===== src/rtl/proc_sequencer_pkg.sv =====
// rtl/proc_sequencer_pkg.sv - shared types and opcode map for the 13-bit processor sequencer
package proc_sequencer_pkg;

  localparam int IW = 13;

  typedef enum logic [2:0] {
    IDLE,
    FETCH,
    DECODE,
    EXECUTE,
    WRITEBACK,
    HALTED
  } state_e;

  localparam logic [3:0] OP_NOP    = 4'd0;
  localparam logic [3:0] OP_ALU_LO = 4'd1;
  localparam logic [3:0] OP_ALU_HI = 4'd9;
  localparam logic [3:0] OP_HALT   = 4'd13;
  localparam logic [3:0] OP_LOAD   = 4'd14;
  localparam logic [3:0] OP_STORE  = 4'd15;

  typedef enum logic [2:0] {
    C_NOP,
    C_ALU,
    C_LOAD,
    C_STORE,
    C_HALT,
    C_ILLEGAL
  } op_class_e;

  function automatic op_class_e classify(input logic [3:0] op);
    if (op == OP_NOP)                         return C_NOP;
    else if (op >= OP_ALU_LO && op <= OP_ALU_HI) return C_ALU;
    else if (op == OP_HALT)                   return C_HALT;
    else if (op == OP_LOAD)                   return C_LOAD;
    else if (op == OP_STORE)                  return C_STORE;
    else                                      return C_ILLEGAL;
  endfunction

endpackage


===== src/rtl/proc_sequencer_if.sv =====
// rtl/proc_sequencer_if.sv - instruction-memory and datapath control bundle of the sequencer
interface proc_sequencer_if #(
  parameter int PC_W = 4
);
  logic            start;
  logic [PC_W-1:0] imem_addr;
  logic [12:0]     imem_rdata;
  logic [2:0]      rf_raddr_a;
  logic [2:0]      rf_raddr_b;
  logic [2:0]      rf_waddr;
  logic            rf_we;
  logic            rf_wsel;
  logic [3:0]      alu_op;
  logic [3:0]      dmem_addr;
  logic            dmem_re;
  logic            dmem_we;
  logic [PC_W-1:0] pc;
  logic            busy;
  logic            halted;
  logic            illegal;

  modport master (
    input  start, imem_rdata,
    output imem_addr, rf_raddr_a, rf_raddr_b, rf_waddr, rf_we, rf_wsel, alu_op,
           dmem_addr, dmem_re, dmem_we, pc, busy, halted, illegal
  );

  modport slave (
    output start, imem_rdata,
    input  imem_addr, rf_raddr_a, rf_raddr_b, rf_waddr, rf_we, rf_wsel, alu_op,
           dmem_addr, dmem_re, dmem_we, pc, busy, halted, illegal
  );
endinterface


===== src/rtl/proc_sequencer_cu.sv =====
// rtl/proc_sequencer_cu.sv - control unit: splits an instruction word into fields and an opcode class
import proc_sequencer_pkg::*;

module proc_sequencer_cu (
  input  logic [12:0] ir_i,
  output logic [3:0]  opcode_o,
  output logic [2:0]  operanda_o,
  output logic [2:0]  operandb_o,
  output logic [2:0]  dest_o,
  output logic [3:0]  adrr_o,
  output op_class_e   class_o
);
  assign opcode_o   = ir_i[12:9];
  assign operanda_o = ir_i[8:6];
  assign operandb_o = ir_i[5:3];
  assign dest_o     = ir_i[2:0];
  // LOAD/STORE reuse the operand bits as a 4-bit data-memory address
  assign adrr_o     = ir_i[8:5];
  assign class_o    = classify(ir_i[12:9]);
endmodule


===== src/rtl/proc_sequencer.sv =====
// rtl/proc_sequencer.sv - multi-cycle fetch/decode/execute/writeback sequencer driving all datapath strobes
import proc_sequencer_pkg::*;

module proc_sequencer #(
  parameter int PC_W = 4
) (
  input logic               clk,
  input logic               rst,
  proc_sequencer_if.master  bus
);
  state_e          state_q, state_d;
  logic [PC_W-1:0] pc_q, pc_d;
  logic [12:0]     ir_q, ir_d;

  logic [3:0]  opcode, adrr;
  logic [2:0]  operanda, operandb, dest;
  op_class_e   op_class;

  logic [2:0]  rf_raddr_a, rf_raddr_b, rf_waddr;
  logic        rf_we, rf_wsel, dmem_re, dmem_we, illegal;
  logic [3:0]  alu_op, dmem_addr;

  proc_sequencer_cu u_cu (
    .ir_i       (ir_q),
    .opcode_o   (opcode),
    .operanda_o (operanda),
    .operandb_o (operandb),
    .dest_o     (dest),
    .adrr_o     (adrr),
    .class_o    (op_class)
  );

  always_ff @(posedge clk or posedge rst) begin
    if (rst) begin
      state_q <= IDLE;
      pc_q    <= '0;
      ir_q    <= '0;
    end else begin
      state_q <= state_d;
      pc_q    <= pc_d;
      ir_q    <= ir_d;
    end
  end

  // Every strobe is a pure decode of the registered state, so reset removes it immediately
  always_comb begin
    state_d    = state_q;
    pc_d       = pc_q;
    ir_d       = ir_q;
    rf_raddr_a = '0;
    rf_raddr_b = '0;
    rf_waddr   = '0;
    rf_we      = 1'b0;
    rf_wsel    = 1'b0;
    alu_op     = '0;
    dmem_addr  = '0;
    dmem_re    = 1'b0;
    dmem_we    = 1'b0;
    illegal    = 1'b0;
    case (state_q)
      IDLE, HALTED: if (bus.start) state_d = FETCH;
      FETCH:        state_d = DECODE;
      DECODE: begin
        ir_d    = bus.imem_rdata;
        pc_d    = pc_q + PC_W'(1);
        state_d = EXECUTE;
      end
      EXECUTE: begin
        state_d = FETCH;
        case (op_class)
          C_ALU: begin
            rf_raddr_a = operanda;
            rf_raddr_b = operandb;
            alu_op     = opcode;
            state_d    = WRITEBACK;
          end
          C_LOAD: begin
            dmem_addr = adrr;
            dmem_re   = 1'b1;
            state_d   = WRITEBACK;
          end
          C_STORE: begin
            dmem_addr  = adrr;
            rf_raddr_a = dest;
            dmem_we    = 1'b1;
          end
          C_HALT:    state_d = HALTED;
          C_ILLEGAL: illegal = 1'b1;
          default:   state_d = FETCH;
        endcase
      end
      WRITEBACK: begin
        rf_we    = 1'b1;
        rf_waddr = dest;
        rf_wsel  = (op_class == C_LOAD);
        // The ALU is combinational on the RF read ports, so keep them steady for the write
        if (op_class == C_ALU) begin
          rf_raddr_a = operanda;
          rf_raddr_b = operandb;
          alu_op     = opcode;
        end
        state_d = FETCH;
      end
      default: state_d = IDLE;
    endcase
  end

  assign bus.imem_addr  = pc_q;
  assign bus.pc         = pc_q;
  assign bus.rf_raddr_a = rf_raddr_a;
  assign bus.rf_raddr_b = rf_raddr_b;
  assign bus.rf_waddr   = rf_waddr;
  assign bus.rf_we      = rf_we;
  assign bus.rf_wsel    = rf_wsel;
  assign bus.alu_op     = alu_op;
  assign bus.dmem_addr  = dmem_addr;
  assign bus.dmem_re    = dmem_re;
  assign bus.dmem_we    = dmem_we;
  assign bus.illegal    = illegal;
  assign bus.busy       = (state_q != IDLE) && (state_q != HALTED);
  assign bus.halted     = (state_q == HALTED);

endmodule


===== src/flat_wrapper.sv =====
// flat-port wrapper written by rule: the top's interface ports become plain ports
module proc_sequencer_flat 
#(
  parameter int PC_W = 4
)
  (clk, rst, bus_start, bus_imem_rdata, bus_imem_addr, bus_rf_raddr_a, bus_rf_raddr_b, bus_rf_waddr, bus_rf_we, bus_rf_wsel, bus_alu_op, bus_dmem_addr, bus_dmem_re, bus_dmem_we, bus_pc, bus_busy, bus_halted, bus_illegal);
  proc_sequencer_if #(.PC_W(PC_W)) bus_i ();
  input logic clk;
  input logic rst;
  input wire logic [$bits(bus_i.start)-1:0] bus_start;
  input wire logic [$bits(bus_i.imem_rdata)-1:0] bus_imem_rdata;
  output wire logic [$bits(bus_i.imem_addr)-1:0] bus_imem_addr;
  output wire logic [$bits(bus_i.rf_raddr_a)-1:0] bus_rf_raddr_a;
  output wire logic [$bits(bus_i.rf_raddr_b)-1:0] bus_rf_raddr_b;
  output wire logic [$bits(bus_i.rf_waddr)-1:0] bus_rf_waddr;
  output wire logic [$bits(bus_i.rf_we)-1:0] bus_rf_we;
  output wire logic [$bits(bus_i.rf_wsel)-1:0] bus_rf_wsel;
  output wire logic [$bits(bus_i.alu_op)-1:0] bus_alu_op;
  output wire logic [$bits(bus_i.dmem_addr)-1:0] bus_dmem_addr;
  output wire logic [$bits(bus_i.dmem_re)-1:0] bus_dmem_re;
  output wire logic [$bits(bus_i.dmem_we)-1:0] bus_dmem_we;
  output wire logic [$bits(bus_i.pc)-1:0] bus_pc;
  output wire logic [$bits(bus_i.busy)-1:0] bus_busy;
  output wire logic [$bits(bus_i.halted)-1:0] bus_halted;
  output wire logic [$bits(bus_i.illegal)-1:0] bus_illegal;
  assign bus_i.start = bus_start;
  assign bus_i.imem_rdata = bus_imem_rdata;
  assign bus_imem_addr = bus_i.imem_addr;
  assign bus_rf_raddr_a = bus_i.rf_raddr_a;
  assign bus_rf_raddr_b = bus_i.rf_raddr_b;
  assign bus_rf_waddr = bus_i.rf_waddr;
  assign bus_rf_we = bus_i.rf_we;
  assign bus_rf_wsel = bus_i.rf_wsel;
  assign bus_alu_op = bus_i.alu_op;
  assign bus_dmem_addr = bus_i.dmem_addr;
  assign bus_dmem_re = bus_i.dmem_re;
  assign bus_dmem_we = bus_i.dmem_we;
  assign bus_pc = bus_i.pc;
  assign bus_busy = bus_i.busy;
  assign bus_halted = bus_i.halted;
  assign bus_illegal = bus_i.illegal;
  proc_sequencer #(.PC_W(PC_W)) u_core (.clk(clk), .rst(rst), .bus(bus_i));
endmodule

===== config.mk =====
export PLATFORM = asap7
export DESIGN_NAME = proc_sequencer_flat
export DESIGN_NICKNAME = d
export VERILOG_FILES = /design/src/rtl/proc_sequencer_pkg.sv /design/src/rtl/proc_sequencer_if.sv /design/src/rtl/proc_sequencer_cu.sv /design/src/rtl/proc_sequencer.sv /design/src/flat_wrapper.sv
export SDC_FILE = /design/constraint.sdc
export NUM_CORES = 1
export LEC_CHECK = 0
export BUFFER_PORTS_ARGS = -buffer_cell BUFx2_ASAP7_75t_R
export CAP_MARGIN = 20
export CORE_ASPECT_RATIO = 1.5
export CORE_MARGIN = 2
export CORE_UTILIZATION = 51
export CORNER = WC
export CTS_CLUSTER_SIZE = 20
export DETAILED_ROUTE_END_ITERATION = 8
export GPL_TIMING_DRIVEN = 0
export PLACE_DENSITY = 0.81
export SYNTH_ARGS = -nofsm -noshare
export SYNTH_HDL_FRONTEND = slang
export SYNTH_SLANG_ARGS = --single-unit

===== constraint.sdc =====
# times in ps, capacitances in fF
create_clock -name clk -period 440 [get_ports clk]
set_input_delay 22 -clock clk [delete_from_list [all_inputs] [get_ports clk]]
set_output_delay 22 -clock clk [all_outputs]
set_load 1 [all_outputs]

==> flow_summary.yaml, run 1 <==
synthesis:
  synth_cells: 139
  synthFlopType: "DFFASRHQNx1"
  postSynthAreaPerCell_sq_um: 0.1326
  yosysUniqueCellTypes: 24
  yosysWarnings: 1
  syn_area_sq_um: 18.43
  synth-seq-area-share_pct: 41.14
  synth-seq-cells: 20
  synth-async-reset-ratio_pct: 100.0
pwr:
  power-per-cell-area_nw_per_um2: 12320
  p_leak_nw: 307.8
  p_total_uw: 334.9
  ir_drop_uv: 5444
timing:
  drv_slew: 0
  fin_crit_ps: 445.7
  fin_ws_ps: -5.714
  slew_headroom_pct: 15.20
  fin_worst_skew_ps: 7.849
  fmax_mhz: 2244
  min_period_over_period_pct: 101.3
  worstMarginPinSlew_ps: 271.4
  hold_violations: 0
  setup-violations-final: 7
  rsz0062_at_grt: "true"
  tns_ps: -15.46
outcome:
  violations: "setup timing"
  status: "finished with violations"
placement:
  place_hpwl_um: 351.1
  port_buffers: 47
  gp_congestion: 0.5248
layout:
  n_antenna_cell: 0
  fin_nets: 259
  drive_above_1_share_pct: 52.48
  fin_util_pct: 80.60
  syn2layout_area_growth_pct: 47.55
clock_network:
  ctsHtreeMaxLevel: 1
  cts.sinks: 20
  ctsRootBufferMaster: "BUFx2"
  cts_max_path_buffers: 2
  clock_latency_ps: 70
  cts_tree: "done"
  clk_pin_slew_worst_paths_ps: 55
  cts_made_buffers: 3
setup_path:
  critical_path_class: "flip-flop to primary output"
  crit_path_end: "bus_rf_raddr_a[1]"
  cp.arrival_ps: 424
  worst-path-max-fanout: 6
  reg2regPathDepth: 6
  reg2reg_to: "u_core.ir_q[6]$_DFFE_PP0P_"
  crit_path_start_kind: "flip-flop"
  r2r-start: "u_core.state_q[1]$_DFFE_PP0P_"
  reg2reg_slack_ps: 39
  critPathCaptureType: "primary output"
  crit_start: "u_core.ir_q[12]$_DFFE_PP0P_"
  worstPathRequired_ps: 418
floorplan:
  rows: 26
  core_area_sq_um: 33.74
  start_util_pct: 54.62
  die_area_sq_um: 101.2
  ios: 48
  die_y_um: 11.36
  die_w_um: 8.908
run:
  maxCapViolations: 0
detailed_routing:
  first_iter_violations: 41
  vias: 1602
  via_per_inst: 5.449
  dr.pass1.iters: 4
  route.detailed.drc: 0
  wire_per_inst_um: 1.609
  drt_wl_total_um: 473
  ant_nets: 0
min_path:
  hp-start: "bus_imem_rdata[9]"
  hp-class: "primary input to flip-flop"
global_routing:
  overflow: 0
  grt_pass1_wl_um: 747
  grt_max_degree: 21
  grt_usage_pct: 5.697
  grt_pass1_vias: 1584
-- through the flow --
step	instance area [sq um]	setup WS (ps)	instances	hold WS (ps)
after floorplan	19.26	57.31	158	35.92
after CTS	27.02	-20.45	290	1.286
final	27.19	-5.714	294	6.043
after global routing	27.19	-18.34	294	0.7361
after detailed placement	24.20	24.10	257	62.75
after global placement	24.20	27.25	257	62.22
-- per-layer routing --
layer	wire [um]	vias up	GRT usage [%]
M4	52	36	2.681
M2	138	815	9.684
M5	27	0	2.165
M6	0	0	0
M7	0	-	0
M1	-	630	-
M3	254	121	12.98
-- state kept, by name, summed over array words and instances, names as in the netlist --
| register | count |
|---|---|
| u_core.bus.imem_addr | 4 |
| u_core.state_q | 3 |
| u_core.ir_q | 13 |
-- worst max-delay path, cell delays in order, from the launching register on --
cell and delay (ps):
DFFASRHQNx1 114, OR3x1 52, OR4x1 60, BUFx6f 34, OR3x1 46, AOI21x1 19, BUFx3 28
-- cells in the mapped netlist (4+ instances only) --
master,number,share of area (%)
NOR2x1,15,7.1
AOI21x1,4,2.5
NAND2x1,16,7.6
BUFx3,5,2.4
INVx1,14,3.3
AND3x1,6,2.8
BUFx2,6,2.4
XNOR2x2,5,4.4
OR3x1,12,5.7
OA21x2,15,8.3
DFFASRHQNx1,20,41
-- power by group --
part	switching [mW]	leakage [nW]	total (mW)	internal, mW
clock	0.0127	6.13	0.0242	0.0115
combinational	0.0977	250	0.216	0.118
sequential	0.0184	51.6	0.0951	0.0767
-- final cells by class --
type / instances / area [sq um]
buffer: 11 / 1.021
inverter: 14 / 0.6269
tap: 52 / 1.516
fill: 165 / 6.546
timing repair buffer: 84 / 6.415
tie: 20 / 0.8748
multi-input combinational: 89 / 8.763
sequential: 20 / 7.582
clock buffer: 4 / 0.3937
-- what timing repair did --
item | 4_1_cts | 5_1_grt
setup buffers | 14 | 2
hold buffers | 15 | 6
hold endpoints to repair | 14 | 6
pin swaps | 9 | 0
gates resized for setup | 10 | 6
endpoints found under the setup margin | 10 | 14
-- layout by cell type, fill, tap and decap left out --
cell type,count
BUFx3,17
AND4x1,1
AND3x1,6
NOR2x1,15
AOI21x1,4
OR3x1,12
BUFx2,77
INVx2,1
BUFx8,1
TIEHIx1,20
BUFx4f,1
XNOR2x2,5
OAI21x1,1
AND5x1,1
XOR2x2,1
DFFASRHQNx1,20
AO21x1,3
OR4x1,3
NAND2x1,16
OA211x2,1
OA33x2,1
OA21x2,15
INVx1,13
AND2x2,3
BUFx6f,3
OR2x2,1
-- how the worst min path moves through the flow --
stage	endpoint	cells after the start
final	u_core.ir_q[9]$_DFFE_PP0P_	3
after global placement	u_core.ir_q[6]$_DFFE_PP0P_	2
after global routing	u_core.ir_q[9]$_DFFE_PP0P_	3
after detailed placement	u_core.ir_q[11]$_DFFE_PP0P_	2
after CTS	u_core.ir_q[11]$_DFFE_PP0P_	3
after floorplan	u_core.state_q[2]$_DFFE_PP0P_	2
-- logic make-up after synthesis --
group | after synthesis | share of synthesized area, %
compound gates | 25 | 14.32
xor+xnor | 6 | 5.222
buf+inv | 29 | 11.08
flops | 20 | 41.14
other cells | 1 | 0.2373
simple gates | 58 | 28.01
No activity file was read; power rests on OpenSTA's default activity.
==> run 2: changes to the inputs <==
SKIP_LAST_GASP = 1   (was not set)
==> flow_summary.yaml, run 2 (same netlist as run 1, synthesis figures left out) <==
clock_network:
  clock_latency_ps: 70
  clk_pin_slew_worst_paths_ps: 55
  cts_tree: "done"
  ctsRootBufferMaster: "BUFx2"
  cts_made_buffers: 3
  ctsHtreeMaxLevel: 1
  cts.sinks: 20
  cts_max_path_buffers: 2
setup_path:
  critPathCaptureType: "primary output"
  crit_top_cell: "OR3x1"
  critPathMaxStageDelay_ps: 114
  worst-path-max-fanout: 6
  crit_slowest_cell: "DFFASRHQNx1"
  crit_chain: "OR3x1 -> OR4x1 -> BUFx6f -> OR3x1 -> AOI21x1 -> BUFx3"
  reg2regPathDepth: 6
  critical_path_class: "flip-flop to primary output"
  cp.arrival_ps: 423
  crit_path_start_kind: "flip-flop"
  cp_num_cells: 6
  cpLargestDelayFamily: "simple AND/OR/NAND/NOR gates"
  crit_buf_inv: 2
  worstPathRequired_ps: 418
pwr:
  ir_drop_uv: 5443
  p_leak_nw: 304.0
  power-per-cell-area_nw_per_um2: 12370
floorplan:
  die_area_sq_um: 101.2
  rows: 26
  die_w_um: 8.908
  start_util_pct: 54.62
  ios: 48
  die_y_um: 11.36
  core_area_sq_um: 33.74
layout:
  instances_no_fill: 297
  largest_reg_flops: 13
  layout_commonest_cell: "BUFx2"
  n_fill_cell: 167
  top_register: "u_core.ir_q"
  n_antenna_cell: 0
  final_area_sq_um: 27.29
  drive_above_1_share_pct: 53.47
  fin_util_pct: 80.90
  syn2layout_area_growth_pct: 48.10
  most-common-layout-cells: "85 x BUFx2, 20 x DFFASRHQNx1, 20 x TIEHIx1"
  fin_nets: 262
detailed_routing:
  route.detailed.drc: 0
  dr.pass1.iters: 4
  wl_m3_um: 254
  m4_length_um: 53
  via_per_inst: 5.502
  wire_per_inst_um: 1.599
  ant_nets: 0
  vias: 1634
  first_iter_violations: 29
  routed.top_layer: "M5"
  drt_wl_total_um: 475
  drt-m2-wl_um: 138
timing:
  hold_violations: 0
  worstMarginPinSlew_ps: 270.7
  setup-violations-final: 7
  slew_headroom_pct: 15.39
  fmax_mhz: 2247
  fin_worst_skew_ps: 7.451
  fin_crit_ps: 445.0
  drv_slew: 0
  fin_ws_ps: -5.021
  min_period_over_period_pct: 101.1
  rsz0062_at_grt: "true"
  tns_ps: -17.85
global_routing:
  grt_max_degree: 21
  overflow: 0
  grt_pass1_wl_um: 747
  grt_pass1_vias: 1585
  grt_usage_pct: 5.690
placement:
  place_hpwl_um: 351.1
  port_buffers: 47
  place_inst: 257
  gp_congestion: 0.5248
  placed_area_sq_um: 24.20
run:
  maxCapViolations: 0
outcome:
  status: "finished with violations"
  violations: "setup timing"
min_path:
  hp-class: "primary input to flip-flop"
  whs_path_depth: 3
## run 2: cell count changes in the layout (fill, tap and decap cells not counted), sizes merged
cell,delta
BUF,+3
## run 2: where the power goes
part | total, mW | leakage [nW] | switching [mW] | internal (mW)
combinational | 0.218 | 246 | 0.0986 | 0.119
sequential | 0.0955 | 51.6 | 0.0188 | 0.0767
clock | 0.0244 | 6.13 | 0.0129 | 0.0115
## run 2: final timing paths
path | start | endpoint | slack, ps
setup / recovery | u_core.ir_q[12]$_DFFE_PP0P_ | bus_rf_raddr_a[0] | -5
hold / removal | bus_imem_rdata[9] | u_core.ir_q[9]$_DFFE_PP0P_ | 5
setup reg to reg | u_core.state_q[1]$_DFFE_PP0P_ | u_core.ir_q[5]$_DFFE_PP0P_ | 31
hold reg to reg | u_core.ir_q[4]$_DFFE_PP0P_ | u_core.ir_q[4]$_DFFE_PP0P_ | 106
max in group asynchronous | rst | u_core.state_q[0]$_DFFE_PP0P_ | 368
min in group asynchronous | rst | u_core.bus.imem_addr[2]$_DFFE_PP0P_ | 14
## run 2: worst reg2reg max path, stage by stage (launching register included)
cell and delay (ps):
DFFASRHQNx1 118, BUFx2 53, OR3x1 56, BUFx3 51, BUFx4f 50, NAND2x1 23
OA21x2 35
## run 2: cell type report
type / instances / area [sq um] / area share (%)
well taps: 52 / 1.516 / 5.556
tie cells: 20 / 0.8748 / 3.205
plain buffers: 11 / 1.035 / 3.793
multi-input cells: 89 / 8.763 / 32.10
inverters: 14 / 0.6415 / 2.350
repair buffers: 87 / 6.488 / 23.77
flip-flops and latches: 20 / 7.582 / 27.78
clock buffers: 4 / 0.3937 / 1.442
## run 2: metrics by stage
step	hold slack, ps	setup WS (ps)	power, mW
detailed placement	62.75	24.10	0.2964
CTS	1.286	-20.45	0.3409
finish	5.372	-5.021	0.3375
global route	0.7325	-19.27	0.3517
global placement	62.22	27.25	0.2926
floorplan	35.92	57.31	0.2534
## run 2: timing repair
action                     CTS  global route
setup buffers               14             5
resized for setup            5             5
pin swaps                    9             2
hold endpoints to repair    14             6
setup endpoints to repair   10            14
hold buffers                15             6
## run 2: routing by layer
layer  up-vias  GRT usage (%)
M7           -              0
M6           0              0
M5           0          2.206
M4          35          2.681
M3         114          12.94
M2         849          9.648
M1         636              -
==> run 3: changes to the inputs <==
ABC_AREA = 1   (was not set)
CORE_UTILIZATION = 52   (was 51)
==> flow_summary.yaml, run 3 <==
clock_network:
  cts_max_path_buffers: 2
  clock_latency_ps: 70
  cts_made_buffers: 3
  ctsRootBufferMaster: "BUFx2"
  cts.sinks: 20
  ctsHtreeMaxLevel: 1
  clk_pin_slew_worst_paths_ps: 55
  cts_tree: "done"
detailed_routing:
  dr.pass1.iters: 4
  route.detailed.drc: 0
  drt-m2-wl_um: 147
  vias: 1730
  drt_wl_total_um: 518
  wl_m3_um: 287
  via_per_inst: 5.406
  wire_per_inst_um: 1.619
  m4_length_um: 56
  ant_nets: 0
  first_iter_violations: 28
synthesis:
  yosysWarnings: 1
  synth_cells: 150
  synthFlopType: "DFFASRHQNx1"
  synth-seq-area-share_pct: 38.52
  synth_area_leader_cell: "DFFASRHQNx1"
  postSynthAreaPerCell_sq_um: 0.1312
  synthTopCellsByArea: "DFFASRHQNx1 39%, NOR2x1 11%, AO21x1 6.7%, NAND2x1 4.9%, INVx1 4.2%"
  synth-seq-cells: 20
  ys_top_cells_by_count: "25 x NOR2x1, 20 x DFFASRHQNx1, 19 x INVx1"
  synth-async-reset-ratio_pct: 100.0
  synth_most_common_cell: "NOR2x1"
  yosysTopAreaCellShare_pct: 38.52
  yosysUniqueCellTypes: 27
  syn_area_sq_um: 19.68
setup_path:
  worstPathRequired_ps: 418
  critical_path_class: "flip-flop to primary output"
  crit_path_start_kind: "flip-flop"
  cp.arrival_ps: 443
  reg2reg_slack_ps: 68
  critPathMaxStageDelay_ps: 120
  worst-path-max-fanout: 7
  critPathCaptureType: "primary output"
  crit_slowest_cell: "DFFASRHQNx1"
  crit_chain: "INVx1 -> NOR2x1 -> NAND2x1 -> NAND2x2 -> NOR2x2 -> AND4x2 -> BUFx2"
timing:
  slew_headroom_pct: 19.06
  fin_crit_ps: 465.2
  fmax_mhz: 2150
  fin_ws_ps: -25.17
  fin_worst_skew_ps: 8.587
  drv_slew: 0
  tns_ps: -182.4
  setup-violations-final: 9
  worstMarginPinSlew_ps: 259.0
  min_period_over_period_pct: 105.7
  hold_violations: 0
  rsz0062_at_grt: "true"
layout:
  final_area_sq_um: 29.86
  most-common-layout-cells: "92 x BUFx2, 24 x NOR2x1, 20 x DFFASRHQNx1, 20 x TIEHIx1, 17 x INVx1"
  drive_above_1_share_pct: 53.01
  n_antenna_cell: 0
  largest_reg_flops: 13
  syn2layout_area_growth_pct: 51.70
  instances_no_fill: 320
  fin_nets: 283
  top_register: "u_core.ir_q"
  layout_commonest_cell: "BUFx2"
floorplan:
  start_util_pct: 54.35
  die_w_um: 9.023
  ios: 48
  core_area_sq_um: 36.22
  die_y_um: 11.54
  die_area_sq_um: 104.1
  rows: 27
pwr:
  p_leak_nw: 346.3
  power-per-cell-area_nw_per_um2: 11640
  ir_drop_uv: 5041
placement:
  dp_slack_ps: 30.73
  port_buffers: 47
  gp_congestion: 0.4989
  placed_area_sq_um: 25.52
  place_inst: 270
  place_hpwl_um: 373.6
global_routing:
  overflow: 0
  grt_pass1_wl_um: 798
  grt_usage_pct: 5.900
  grt_max_degree: 21
  grt_pass1_vias: 1683
outcome:
  status: "finished with violations"
  violations: "setup timing"
run:
  maxCapViolations: 0
min_path:
  hp-class: "primary input to flip-flop"
## run 3: cell types whose count changed after synthesis, moves of 4 or more
cell,delta
OA21x2,-14
AO21x1,+12
OR3x1,-11
NOR2x1,+10
AND2x2,+6
INVx1,+5
NAND2x1,-5
XNOR2x2,-5
BUFx3,-4
NOR3x1,+4
## run 3: routing by layer
metal,GRT usage [%],share of wire (%)
M2,9.989,28
M3,13.63,55
M4,2.008,11
M5,2.610,5.0
M6,0,0
M7,0,0
## run 3: stage by stage
stage | utilization (%) | hold slack [ps] | total power [mW]
3_3_place_gp | 70.45 | 58.21 | 0.2830
3_5_place_dp | 70.45 | 58.94 | 0.2878
5_1_grt | 82.45 | 0.3491 | 0.3615
4_1_cts | 78.66 | 0.3454 | 0.3311
6_report | 82.45 | 4.770 | 0.3477
2_1_floorplan | - | 29.01 | 0.2482
## run 3: final cells by class
type | instances | area [sq um]
inverters | 22 | 1.123
fillers | 177 | 6.357
repair buffers | 93 | 6.969
tie cells | 20 | 0.8748
plain buffers | 10 | 1.006
multi-input cells | 97 | 10.34
flip-flops and latches | 20 | 7.582
well taps | 54 | 1.575
clock buffers | 4 | 0.3937
## run 3: cell families (layout without fill, tap and decap cells)
logic type	after synthesis	count (layout)	share of synthesized area (%)
flops	20	20	38.52
other cells	1	20	0.2222
buf+inv	32	129	10.59
compound gates	22	22	10.74
simple gates	71	71	36.67
xor+xnor	4	4	3.259
## run 3: report_power, final
group          leakage [nW]  internal, mW  switching [mW]
Sequential             46.2        0.0726          0.0209
Clock                  6.13        0.0115          0.0127
Combinational           294         0.112           0.118
Total                   346         0.196           0.151
## run 3: repair_timing
item	CTS	global route
gates cloned	0	0
pin swaps	6	7
resized for setup	7	8
setup buffers	16	5
hold buffers	17	8
endpoints found under the setup margin	15	15
hold endpoints to repair	15	8
## run 3: worst paths after layout
kind,from,end,depth (start not counted)
worst max register to register,u_core.state_q[2]$_DFFE_PP0P_,u_core.ir_q[4]$_DFFE_PP0P_,5
worst max-delay path,u_core.ir_q[9]$_DFFE_PP0P_,bus_alu_op[0],7
min in group asynchronous,rst,u_core.ir_q[0]$_DFFE_PP0P_,2
worst min register to register,u_core.bus.imem_addr[3]$_DFFE_PP0P_,u_core.bus.imem_addr[3]$_DFFE_PP0P_,1
worst min-delay path,bus_imem_rdata[10],u_core.ir_q[10]$_DFFE_PP0P_,3
max in group asynchronous,rst,u_core.bus.imem_addr[0]$_DFFE_PP0P_,2
## run 3: critical path, delay by kind of cell (launching register included)
| family | cells | cell delay (ps) |
|---|---|---|
| simple gates | 5 | 186 |
| buf+inv | 2 | 65 |
| flops | 1 | 120 |
